**src/rtl/screen_write_bridge.sv**
```systemverilog
// screen_write_bridge: snoops CPU data-memory writes that land in the Screen region,
// queues them in a small FIFO and replays them, in CPU order, on a valid/ready VRAM
// write port.
// Optional feature macro: SCREEN_BRIDGE_EXPAND_EN. When defined, each queued word is
// expanded into 16 pixel writes (bit k -> pixel offset*16+k, FG_COLOR/BG_COLOR).
module screen_write_bridge #(
  parameter int unsigned BASE_ADDR    = 16384,
  parameter int unsigned REGION_WORDS = 8192,
  parameter int unsigned FIFO_DEPTH   = 16,
  parameter int unsigned VRAM_ADDR_W  = 17,
  parameter logic [15:0] FG_COLOR     = 16'h0000,
  parameter logic [15:0] BG_COLOR     = 16'h0FFF
) (
  input  logic                        clk,
  input  logic                        reset_n,
  input  logic [14:0]                 cpu_addr,
  input  logic [15:0]                 cpu_data,
  input  logic                        cpu_we,
  output logic [VRAM_ADDR_W-1:0]      vram_addr,
  output logic [15:0]                 vram_data,
  output logic                        vram_we,
  input  logic                        vram_ready,
  output logic [$clog2(FIFO_DEPTH):0] fifo_level,
  output logic                        overflow,
  input  logic                        clear_ovf,
  output logic                        busy
);

  localparam int unsigned PtrW = $clog2(FIFO_DEPTH);
  localparam int unsigned LvlW = PtrW + 1;

  typedef logic [VRAM_ADDR_W-1:0] vaddr_t;
  typedef logic [LvlW-1:0]        lvl_t;

  typedef struct packed {
    logic [14:0] off;
    logic [15:0] data;
  } entry_t;

  typedef enum logic [1:0] {StIdle, StIssue, StExpand} state_e;

  // ---------------------------------------------------------------------------
  // Region decode
  // ---------------------------------------------------------------------------
  logic [31:0] addr_ext;
  logic        hit;
  logic [14:0] hit_off;

  assign addr_ext = {17'd0, cpu_addr};
  assign hit      = cpu_we && (addr_ext >= BASE_ADDR) && (addr_ext < BASE_ADDR + REGION_WORDS);
  assign hit_off  = cpu_addr - 15'(BASE_ADDR);

  // ---------------------------------------------------------------------------
  // FIFO
  // ---------------------------------------------------------------------------
  entry_t        mem_q [FIFO_DEPTH];
  logic [PtrW:0] wr_ptr_q, rd_ptr_q;
  lvl_t          level;
  logic          full, empty, push, pop;
  entry_t        head;

  // Pointers carry one extra bit so that full and empty differ.
  assign level = wr_ptr_q - rd_ptr_q;
  assign full  = (level == lvl_t'(FIFO_DEPTH));
  assign empty = (level == '0);
  // Full is judged on current occupancy, before any same-cycle pop frees a slot.
  assign push  = hit && !full;
  assign head  = mem_q[rd_ptr_q[PtrW-1:0]];

  // Storage array; occupancy lives in the pointers, so no reset is needed here.
  always_ff @(posedge clk) begin
    if (push) begin
      mem_q[wr_ptr_q[PtrW-1:0]] <= '{off: hit_off, data: cpu_data};
    end
  end

  // Read/write pointers advance on push and pop independently.
  always_ff @(posedge clk or negedge reset_n) begin
    if (!reset_n) begin
      wr_ptr_q <= '0;
      rd_ptr_q <= '0;
    end else begin
      if (push) wr_ptr_q <= wr_ptr_q + 1'b1;
      if (pop)  rd_ptr_q <= rd_ptr_q + 1'b1;
    end
  end

  // Sticky overflow: a dropped Screen write sets it, and setting beats clearing.
  logic overflow_q;
  always_ff @(posedge clk or negedge reset_n) begin
    if (!reset_n) begin
      overflow_q <= 1'b0;
    end else if (hit && full) begin
      overflow_q <= 1'b1;
    end else if (clear_ovf) begin
      overflow_q <= 1'b0;
    end
  end

  // ---------------------------------------------------------------------------
  // Output FSM
  // ---------------------------------------------------------------------------
  state_e state_q;
  logic   we_q;
  vaddr_t addr_q;
  logic [15:0] data_q;

`ifdef SCREEN_BRIDGE_EXPAND_EN
  logic [14:0] off_q;
  logic [15:0] word_q;
  logic [3:0]  k_q;
  logic [3:0]  k_nxt;

  assign k_nxt = k_q + 4'd1;

  function automatic vaddr_t pix_addr(input logic [14:0] off, input logic [3:0] k);
    return vaddr_t'({off, k});
  endfunction

  function automatic logic [15:0] pix_color(input logic set);
    return set ? FG_COLOR : BG_COLOR;
  endfunction
`else
  logic [15:0] unused_colors;
  assign unused_colors = FG_COLOR ^ BG_COLOR;
`endif

  // Pop decision: from idle whenever data waits, otherwise only as the last
  // beat of the current item is accepted.
  always_comb begin
    pop = 1'b0;
    case (state_q)
      StIdle:   pop = !empty;
`ifdef SCREEN_BRIDGE_EXPAND_EN
      StExpand: pop = !empty && vram_ready && (k_q == 4'hF);
`else
      StIssue:  pop = !empty && vram_ready;
`endif
      default:  pop = 1'b0;
    endcase
  end

  // State and registered VRAM outputs; outputs only change on acceptance or from idle.
  always_ff @(posedge clk or negedge reset_n) begin
    if (!reset_n) begin
      state_q <= StIdle;
      we_q    <= 1'b0;
      addr_q  <= '0;
      data_q  <= '0;
`ifdef SCREEN_BRIDGE_EXPAND_EN
      off_q   <= '0;
      word_q  <= '0;
      k_q     <= '0;
`endif
    end else begin
      case (state_q)
`ifdef SCREEN_BRIDGE_EXPAND_EN
        StIdle: begin
          if (pop) begin
            off_q   <= head.off;
            word_q  <= head.data;
            k_q     <= 4'd0;
            addr_q  <= pix_addr(head.off, 4'd0);
            data_q  <= pix_color(head.data[0]);
            we_q    <= 1'b1;
            state_q <= StExpand;
          end
        end
        StExpand: begin
          if (vram_ready) begin
            if (k_q != 4'hF) begin
              k_q    <= k_nxt;
              addr_q <= pix_addr(off_q, k_nxt);
              data_q <= pix_color(word_q[k_nxt]);
            end else if (pop) begin
              off_q  <= head.off;
              word_q <= head.data;
              k_q    <= 4'd0;
              addr_q <= pix_addr(head.off, 4'd0);
              data_q <= pix_color(head.data[0]);
            end else begin
              we_q    <= 1'b0;
              state_q <= StIdle;
            end
          end
        end
`else
        StIdle: begin
          if (pop) begin
            addr_q  <= vaddr_t'(head.off);
            data_q  <= head.data;
            we_q    <= 1'b1;
            state_q <= StIssue;
          end
        end
        StIssue: begin
          if (vram_ready) begin
            if (pop) begin
              addr_q <= vaddr_t'(head.off);
              data_q <= head.data;
            end else begin
              we_q    <= 1'b0;
              state_q <= StIdle;
            end
          end
        end
`endif
        default: begin
          we_q    <= 1'b0;
          state_q <= StIdle;
        end
      endcase
    end
  end

  assign vram_we    = we_q;
  assign vram_addr  = addr_q;
  assign vram_data  = data_q;
  assign fifo_level = level;
  assign overflow   = overflow_q;
  assign busy       = (level != '0) | we_q;

endmodule

```
**config.mk**
```make
export PLATFORM = asap7
export DESIGN_NAME = screen_write_bridge
export DESIGN_NICKNAME = d
export VERILOG_FILES = /design/src/rtl/screen_write_bridge.sv
export SDC_FILE = /design/constraint.sdc
export NUM_CORES = 1
export LEC_CHECK = 0
export BUFFER_PORTS_ARGS = -buffer_cell BUFx4_ASAP7_75t_R
export CAP_MARGIN = 20
export CORE_MARGIN = 1
export CORE_UTILIZATION = 46
export CORNER = TC
export DETAILED_ROUTE_END_ITERATION = 8
export PLACE_DENSITY_LB_ADDON = 0.3
export SLEW_MARGIN = 20
export SYNTH_ARGS = -nofsm -noshare
export SYNTH_HDL_FRONTEND = slang
export SYNTH_SLANG_ARGS = --single-unit
```
**constraint.sdc**
```tcl
# times in ps, capacitances in fF
create_clock -name clk -period 555 [get_ports clk]
set_clock_uncertainty 5 [all_clocks]
set_input_delay 83.25 -clock clk [delete_from_list [all_inputs] [get_ports clk]]
set_output_delay 83.25 -clock clk [all_outputs]
set_load 2 [all_outputs]
```
# ---- Word-level counts from Yosys, hierarchy flattened
# Memory sizes are Yosys's and may differ from the RTL's.
# Index checks and enable logic that the tools add are counted.
dict set report word_totals {
  mem_bits_rw 496
  out_inout_bits 41
  elab_cells 53
  input_bits 36
  mem_count 1
  register_bits 47
}
# name words width rd rd_clocked_by_memory_dff wr line_no
set mem_list {}
lappend mem_list {mem_q 16 31 1 0 1 56} ;# entry_t mem_q [FIFO_DEPTH];
dict set report classes {
  n_lt_le_gt_ge 2
  n_mux 19
  n_eq_ne 5
  n_reduce_logical 14
  n_addsub 4
  bitwise_logic 1
}
# operator count
set ops {}
lappend ops {{$mux 17} 2}
lappend ops {{$pmux 17 s2} 1}
lappend ops {{$mux 16} 2}
lappend ops {{$pmux 16 s2} 1}
lappend ops {{$ge 15x15->1 const B} 1}
lappend ops {{$lt 15x15->1 const B} 1}
lappend ops {{$sub 15x15->15 const B} 1}
lappend ops {{$add 5x1->5 const B} 2}
lappend ops {{$mux 1} 7}
lappend ops {{$mux 2} 3}
lappend ops {{$ne 2x2->1 const B} 3}
lappend ops {{$eq 5x5->1 const B} 1}
lappend ops {{$logic_and 1x1->1} 5}
lappend ops {{$logic_not 5->1} 1}
lappend ops {{$reduce_bool 5->1} 1}
lappend ops {{$sub 5x5->5} 1}
lappend ops {{$pmux 1 s2} 2}
lappend ops {{$pmux 2 s2} 1}
lappend ops {{$reduce_bool 2->1} 2}
lappend ops {{$reduce_and 3->1} 1}
lappend ops {{$eq 2x1->1 const B} 1}
lappend ops {{$logic_not 1->1} 2}
lappend ops {{$logic_not 2->1} 1}
lappend ops {{$reduce_and 2->1} 1}
lappend ops {{$or 1x1->1} 1}

# ---- Longest topological paths before layout
# Gate-level depths: netlist of run 1.
dict set report depth {
  depth_word 8
  mapped_depth 17
  depth_no_buf 11
}

# ---- Worst setup path before layout of run 1
# No wires, ideal clock.
dict set report synth_path {
  path_type {register -> register}
  from {register rd_ptr_q[1]}
  to {register wr_ptr_q[4]}
  stages_incl_launch_ff 16
  synth_period_minus_slack_ps 513.5
  t_arrival_ps 480.3
  setup_time_ps 28.2
  n_path_buf 5
  required_ps 521.8
  setup_slack_ps 41.5
  path_cell_list {DFFASRHQNx1 > BUFx3 > INVx2 > BUFx2 > BUFx2 > BUFx2 > FAx1 > INVx1 > MAJx2 > MAJx2 > XOR2x2 > INVx3 > AOI211x1 > BUFx2 > AND2x4 > XNOR2x1}
}
dict set report synth_between {
  elab_chain_cells 4
}
# item line_no
set synth_lines {}
lappend synth_lines {{start: declaration} 57} ;# logic [PtrW:0] wr_ptr_q, rd_ptr_q;
lappend synth_lines {{start signal: assignment} 84} ;# if (pop) rd_ptr_q <= rd_ptr_q + 1'b1;
lappend synth_lines {{$sub 5x5->5} 63} ;# assign level = wr_ptr_q - rd_ptr_q;
lappend synth_lines {{$eq 5x5->1} 64} ;# assign full = (level == lvl_t'(FIFO_DEPTH));
lappend synth_lines {{$logic_not 1->1} 67} ;# assign push = hit && !full;
lappend synth_lines {{$logic_and 1x1->1} 67}
lappend synth_lines {{end signal: assignment} 83} ;# if (push) wr_ptr_q <= wr_ptr_q + 1'b1;
lappend synth_lines {{end: declaration} 57}
# Every way passes these cells.
# A chain may end at the register's enable or synchronous reset.

# ---- Worst setup path in the final report of run 1
dict set report layout_path {
  from {register rd_ptr_q[0]}
  to {output port busy}
}
dict set report layout_between {
  elab_chain_cells 3
}
# item line_no
set layout_lines {}
lappend layout_lines {{$sub 5x5->5} 63}
lappend layout_lines {{$reduce_bool 5->1} 221} ;# assign busy = (level != '0) | we_q;
lappend layout_lines {{$or 1x1->1} 221}
lappend layout_lines {{end: declaration} 26} ;# output logic busy
# Every way passes these cells.

==> results of run 1 <==
[cells in the mapped netlist (all sizes together)]
cell type and number:
AO21 142, DFFHQN 496, AOI21 1, OA222 1, OAI21 36, TIELO 1, OA211 192, INV 241
BUF 261, OR2 3, NOR2 11, OAI22 1, DFFASRHQN 43, AO222 1, AND2 100, AND3 65
OR4 15, OA31 1, FA 1, OA21 501, NAND2 623, XNOR2 11, AO211 1, TIEHI 1
MAJ 2, XOR2 5, AND4 2, AO221 1, OR3 96, NAND3 1, NOR3 1, AOI211 1
[report_power, final]
group | switching (mW) | internal [mW] | total, mW
logic | 1.17 | 1.42 | 2.59
registers | 0.319 | 1.99 | 2.31
clock network | 0.410 | 0.468 | 0.878
[repair_timing]
item                                    4_1_cts  5_1_grt
endpoints found under the setup margin        1        1
hold endpoints to repair                     20        1
cloned                                        0        1
setup buffers                                 1        0
gates resized for setup                       0        1
hold buffers                                  5        1
[critical path, stage by stage (launching register included)]
cell and delay (ps):
DFFASRHQNx1 70, INVx3 13, AND2x2 24, FAx1 29, XNOR2x2 35, XNOR2x2 38
NOR3x1 18, OA21x2 41, AND2x2 34, NAND2x1 10, BUFx4 28
[cells by family (layout without fill, tap and decap cells)]
group	after synthesis	after routing	share of synthesized area, %
compound gates	879	880	24.5
simple gates	917	917	21.6
other cells	2	45	0.0234
flops	539	539	43.1
xor+xnor	16	16	0.695
buf+inv	502	437	9.92
fa+ha+maj	3	3	0.125
[flip-flops by register name, summed over array words and instances (netlist names)]
register	count
vram_data	16
vram_addr	15
rd_ptr_q	5
vram_we	1
wr_ptr_q	5
mem_q	496
overflow	1
[through the flow]
stage | instance area [sq um] | std cells | utilization, % | hold WS, ps | setup WS (ps)
after detailed placement | 372 | 3036 | 46.1 | 51.0 | 37.5
after global routing | 386 | 3100 | 47.9 | 10.2 | 2.98
after CTS | 385 | 3096 | 47.7 | 5.05 | 1.69
after global placement | 372 | 3036 | 46.1 | 49.8 | 42.5
after floorplan | 375 | 2901 | - | 48.0 | 41.5
final | 386 | 3100 | 47.9 | 14.7 | 21.0
[layer usage]
layer | wire length (um) | GRT usage (%) | vias to the layer above
M3 | 3990 | 21.3 | 1248
M6 | 0 | 0 | 0
M5 | 144 | 1.24 | 4
M2 | 3190 | 24.6 | 13842
M1 | - | - | 9237
M7 | 0 | 0 | -
M4 | 685 | 1.44 | 117
[cell type report]
| type | count | area, sq um |
|---|---|---|
| fillers | 3894 | 421 |
| multi-input cells | 1816 | 176 |
| flip-flops and latches | 539 | 161 |
| repair buffers | 142 | 16.2 |
| clock buffers | 45 | 12.1 |
| inverters | 241 | 10.7 |
| well taps | 263 | 7.67 |
| tie cells | 45 | 1.97 |
| clock inverters | 9 | 0.846 |
[worst max path at each step]
stage                   endpoint  slack, ps  cells past startpoint
floorplan            wr_ptr_q[4]         42                     15
global placement    mem_q[15][8]         43                      9
detailed placement  mem_q[15][2]         37                      9
CTS                         busy          2                      8
global route                busy          3                      8
finish                      busy         21                     10
==> results by stage, run 1 <==
GRT:
- The first-pass GRT wire length is 12.0 mm.
- Entering global routing, the biggest net connects 173 pins.
- Global routing used 10.1% of the available tracks.
- The number of global-route vias before repair is 21,509.
- After global routing the overflow that remains totals 0.

Clocking:
- TritonCTS created 29 clock buffers.
- The root buffer cell chosen for the clock tree is BUFx8.
- After clock tree synthesis, the clock-pin slew on the worst setup and hold paths is 24 ps.
- TritonCTS built the clock tree.
- Counting every sink on the clock net gives 539.
- The worst-skew pair later-pin latency is 104 ps.
- The count of H-tree levels built during CTS is 1.
- Counting along the longest clock path gives a buffer depth of 3.

Worst hold path:
- The min-delay analysis places its worst path in the category primary input to async pin.

Critical path:
- The worst register-to-register path begins at rd_ptr_q[0].
- The critical path launch point is rd_ptr_q[0].
- The sort of element at the start of the critical path is a flip-flop.
- The maximum fanout count along the critical path is 11.
- Data on the critical path is required at its endpoint by 467 ps.
- The worst register-to-register path has a setup slack of 45 ps.
- The type of destination of the critical path is an output port.
- For the worst flop-to-flop path, the logic depth is 10.
- The data arrival time at the worst-slack endpoint is 446 ps.
- The critical path is of the flip-flop to output port type.
- The endpoint of the worst register-to-register path is vram_addr[2].

Die:
- The width of the die is 30.5 um.
- The placeable core region is 807 sq um.
- The number of I/O pins is 77.
- For this configuration, the core starts out at a cell density of 46.3%.
- The die boundary height is 30.5 um.
- The floorplan has 105 rows.
- The die covers 930 sq um.

Placed design:
- The placer congestion estimate is 0.552.
- Detailed placement ended at an HPWL of 4.75 mm.
- The port buffer count is 74.

Yosys:
- Ranked by total cell area, the synthesized netlist is headed by DFFHQNx1, NAND2x1, OA21x2.
- The fraction of synthesized cell area taken by the top area cell type is 38.7%.
- Synthesis produced a netlist whose cell count is 2,858.
- For this run, the number of Yosys warnings is 1.
- The total of flip-flops plus latches after synthesis is 539.
- Counting distinct cell types in the post-synthesis netlist gives 41.
- The synthesized design spends more area on one cell type than any other, namely DFFHQNx1.
- The synthesized netlist occupies a cell area of 374 sq um.
- The post-synthesis average cell area is 0.131 sq um.
- Sequential elements use 43.1% of the synthesized area.

Detailed routing:
- The length of the first detailed-routing pass in iterations is 4.
- The DRC violation total after the first TritonRoute iteration is 473.
- After detailed routing, the number of remaining DRC violations is 0.
- The routed wire length is 8.01 mm.
- After detailed routing, the number of vias per cell comes to 7.89.
- The final routed wire length divided by cell count is 2.58 um.
- The detailed router placed 24,448 vias in this run.
- In this run the remaining antenna-violating nets after routing total 0.

Power:
- Overall power consumption after layout is estimated at 5.77 mW.
- VDD sags by at most 7.80 mV.
- The static leakage is 351 nW.
- For this design the ratio of total power to cell area is 15,000 nW/um^2.

STA:
- The total of endpoints with negative setup slack in the final report is 0.
- The final max-slew violation count came to 0.
- For the pin with the worst max-slew slack, the measured transition is 243 ps.
- The number of failing hold endpoints at the final stage is 0.
- Setup repair after global routing left no endpoint under its margin.
- The worst pin sits at a relative slew slack of 24.1%.
- For the final routed database, the setup TNS stands at 0 ps.
- The achievable frequency is 1870 MHz.
- The worst path uses 96.2% of the clock period.
- The post-route minimum period is 534 ps.

Cells and area:
- The area growth from synthesis to layout is 3.39%.
- The antenna diode count is 0.
- The most common library cell in the layout ignoring fill and taps is NAND2x1.
- The share of cells above drive strength 1 is 36.8%.
- The final net count is 2,851.
- In the layout the commonest cells are NAND2x1, OA21x2, DFFHQNx1.

Status:
- The flow ran to the end, and the final reports show no timing, DRC or antenna violations.

Job:
- The max capacitance violation total is 0.
Power figures use the tool's default switching activity.
==> run 2, diff against run 1 <==
--- a/config.mk
+++ b/config.mk
@@ -11,7 +11,7 @@
 export CORE_UTILIZATION = 46
 export CORNER = TC
 export DETAILED_ROUTE_END_ITERATION = 8
-export PLACE_DENSITY_LB_ADDON = 0.3
+export PLACE_DENSITY = 0.74
 export SLEW_MARGIN = 20
 export SYNTH_ARGS = -nofsm -noshare
 export SYNTH_HDL_FRONTEND = slang
==> run 2 against run 1 <==
  * Hold slack worse by 7.5 ps
  * Combinational power about the same
  * Register-to-register slack gained 13 ps
  * Final area shrank 0.34%
  * Cell count fell by 0.32%
  * Critical path depth fell by 1
  * Critical path type unchanged
  * Critical endpoint unchanged
==> results by stage, run 2 (same netlist as run 1, synthesis figures left out) <==
GRT:
- The routing usage on M3 was 20.7% (-0.58 points).
- The M2 track demand over resource is 24.2% (-0.44 points).
- The layer carrying the most global-route usage is M2.
- The final global-route overflow total came to 0 (unchanged).
- The global-route track usage on M4 is 1.49% (+0.050 points).
- The number of global-route vias before repair is 21,662 (+0.71%).
- The first-pass GRT wire length is 11.9 mm (-0.89%).
- The global routing usage summed across all routing layers came to 9.86% (-0.19 points).
- The maximum number of pins on one net before global-route repair is 170 (-1.7%).

STA:
- The post-route clock period utilization is 96.3% (about the same).
- The number of failing hold endpoints at the final stage was 0 (unchanged).
- The worst-case headroom to the max-slew limit is 14.4% (-9.6 points).
- The final max-slew violation count was 0 (unchanged).
- The setup TNS after final layout is 0 ps (unchanged).
- The total of endpoints with negative setup slack in the final report came to 0 (unchanged).
- The achievable frequency is 1870 MHz (about the same).
- Setup repair after global routing left no endpoint under its margin.
- The post-route minimum period is 534 ps (+0.361 ps).
- The actual slew at the worst max-slew pin was 274 ps (+30.8 ps).
- The final hold slack came to 7.20 ps (-7.46 ps).

Cells and area:
- The final cell count without fillers is 3,090 (-0.32%).
- The combined flip-flop and latch cell area is 161 sq um (unchanged).
- Leaving out fill and tap cells, the most frequent cell in the layout is NAND2x1.
- The top cell types in the final layout, fill and taps aside, are NAND2x1, OA21x2, DFFHQNx1.
- The final-layout fill cell count is 3,854 (-1.0%).
- The flip-flop count of the largest register, all copies and words added is 496 (unchanged).
- The final net count is 2,844 (-0.25%).
- The layout-stage area growth over the synthesis result is 3.04%.
- The share of cells above drive strength 1 is 36.6% (-0.22 points).
- The final cell area excluding filler cells is 385 sq um (-0.34%).
- The antenna diode count is 0 (unchanged).
- The total area of multi-input combinational cells is 176 sq um (unchanged).

Worst hold path:
- The min-delay analysis places its worst path in the category primary input to async pin.

Power:
- The internal power component is 3.84 mW (-0.85%).
- The sequential cell fraction of total power came to 40.4% (+0.4 points).
- The largest vdd supply drop is 6.68 mV (-14%).
- The power consumption is 5.72 mW (-1.0%).
- The combinational fraction of design power is 45.3% (+0.5 points).
- The static leakage is 349 nW (-0.41%).
- The power density relative to cell area is 14,900 nW/um^2 (-0.67%).
- The fraction of power spent switching nets came to 32.8% (-0.10 points).
- The clock network fraction of design power is 14.3% (-0.9 points).
- The reported net switching power was 1.88 mW (-1.3%).

Critical path:
- The data arrival time at the worst-slack endpoint came to 446 ps (about the same).
- The delay contributed by the slowest stage of the critical path is 71 ps (about the same).
- The required time of the critical path was 467 ps (about the same).
- The maximum fanout count along the critical path came to 12 (+1).
- On the critical path, the stage with the largest delay is an instance of DFFASRHQNx1.
- STA classifies the critical path endpoint as an output port.
- STA classifies the critical path startpoint as a flip-flop.
- Grouping stages by cell kind, the critical path spends the most delay in XOR/XNOR gates.
- Counting stages on the worst path, the most repeated cell is XNOR2x2.
- Traced cell by cell, the critical path runs through INVx3 > FAx1 > XNOR2x2 > XNOR2x2 > NOR3x1 > OA21x2 > AND2x2 > NAND2x1 > BUFx4.
- The worst setup path category is flip-flop to output port.
- The combined buffer and inverter count along the critical path came to 2 (unchanged).

Job:
- The max capacitance violation total is 0 (unchanged).

Detailed routing:
- The number of antenna-violating nets in the routed design is 0 (unchanged).
- The total number of vias was 24,460 (+0.049%).
- The length of the first detailed-routing pass in iterations was 4 (unchanged).
- The total DRC errors in the routed layout is 0 (unchanged).
- The DRC violation total after the first TritonRoute iteration is 501 (+5.9%).
- The final routed wire length divided by cell count is 2.54 um (-1.6%).
- The detailed-route vias per instance is 7.92 (+0.37%).
- The routed wire length is 7.85 mm (-1.9%).

Clocking:
- The count of H-tree levels built during CTS is 1 (unchanged).
- The CTS sink count was 539 (unchanged).
- The worst-skew pair later-pin latency came to 102 ps (-2 ps).
- The CTS tree is done.
- The number of clock buffers inserted by TritonCTS was 27 (-6.9%).
- The tree is rooted in a BUFx8.
- The maximum clock path buffer count is 3 (unchanged).
- The clock-pin transition on the worst setup and hold timing paths is 19 ps (-5 ps).

Die:
- The placeable core region was 807 sq um (unchanged).
- The initial cell density of the core is 46.3% (unchanged).
- The number of I/O pins is 77 (unchanged).
- The die boundary height is 30.5 um (unchanged).
- The width of the die is 30.5 um (unchanged).
- The row count is 105 (unchanged).
- The total die area is 930 sq um (unchanged).

Placed design:
- The total instance count after detailed placement is 3,030 (-0.20%).
- The port buffer count is 74 (unchanged).
- The HPWL reported at the end of detailed placement is 4.67 mm (-1.8%).
- The placed cell area is 371 sq um (-0.11%).
- The placer congestion estimate is 0.547 (-0.82%).

Status:
- The flow ran to the end, and the final reports show no timing, DRC or antenna violations.
-- run 2: cell type report --
type	instances	share of cell area [%]
tie cells	45	0.511
multi-input cells	1816	45.7
clock inverters	4	0.0947
flip-flops and latches	539	41.8
well taps	263	1.99
inverters	241	2.78
repair buffers	137	4.21
clock buffers	45	2.94
-- run 2: power by group through the flow --
stage / logic [mW] / clock network, mW / registers, mW
6_report: 2.59 / 0.818 / 2.31
5_1_grt: 2.70 / 0.854 / 2.33
4_1_cts: 2.55 / 0.821 / 2.31
3_5_place_dp: 2.54 / 0 / 2.36
3_3_place_gp: 2.51 / 0 / 2.35
2_1_floorplan: 2.29 / 0 / 2.31
-- run 2: path summary, 6_finish.rpt --
| kind | start | end | slack [ps] | depth (start not counted) |
|---|---|---|---|---|
| worst max-delay path | rd_ptr_q[1] | busy | 21 | 9 |
| worst min-delay path | reset_n | vram_data[10] | 7 | 2 |
| worst max register to register | rd_ptr_q[0] | mem_q[7][8] | 57 | 12 |
| worst min register to register | mem_q[15][29] | mem_q[15][29] | 51 | 1 |
| max in group asynchronous | reset_n | wr_ptr_q[0] | 486 | 2 |
| min in group clk | clear_ovf | overflow | 20 | 4 |
-- run 2: timing repair --
action	in CTS	in global routing
endpoints found under the hold margin	16	1
cloned	0	1
setup endpoints to repair	1	1
resized for setup	1	0
setup buffers	2	0
hold buffers	4	1
-- run 2: per-layer routing --
layer | share of wire, % | wire length [um]
M6 | 0 | 0
M7 | 0 | 0
M4 | 10 | 799
M3 | 50 | 3900
M2 | 38 | 3000
M5 | 1.9 | 152
-- run 2: through the flow --
stage | worst slack (ps) | util, %
floorplan | 41.5 | -
global placement | 36.0 | 46.0
detailed placement | 27.5 | 46.0
CTS | 5.46 | 47.5
global route | 7.86 | 47.7
finish | 20.7 | 47.7
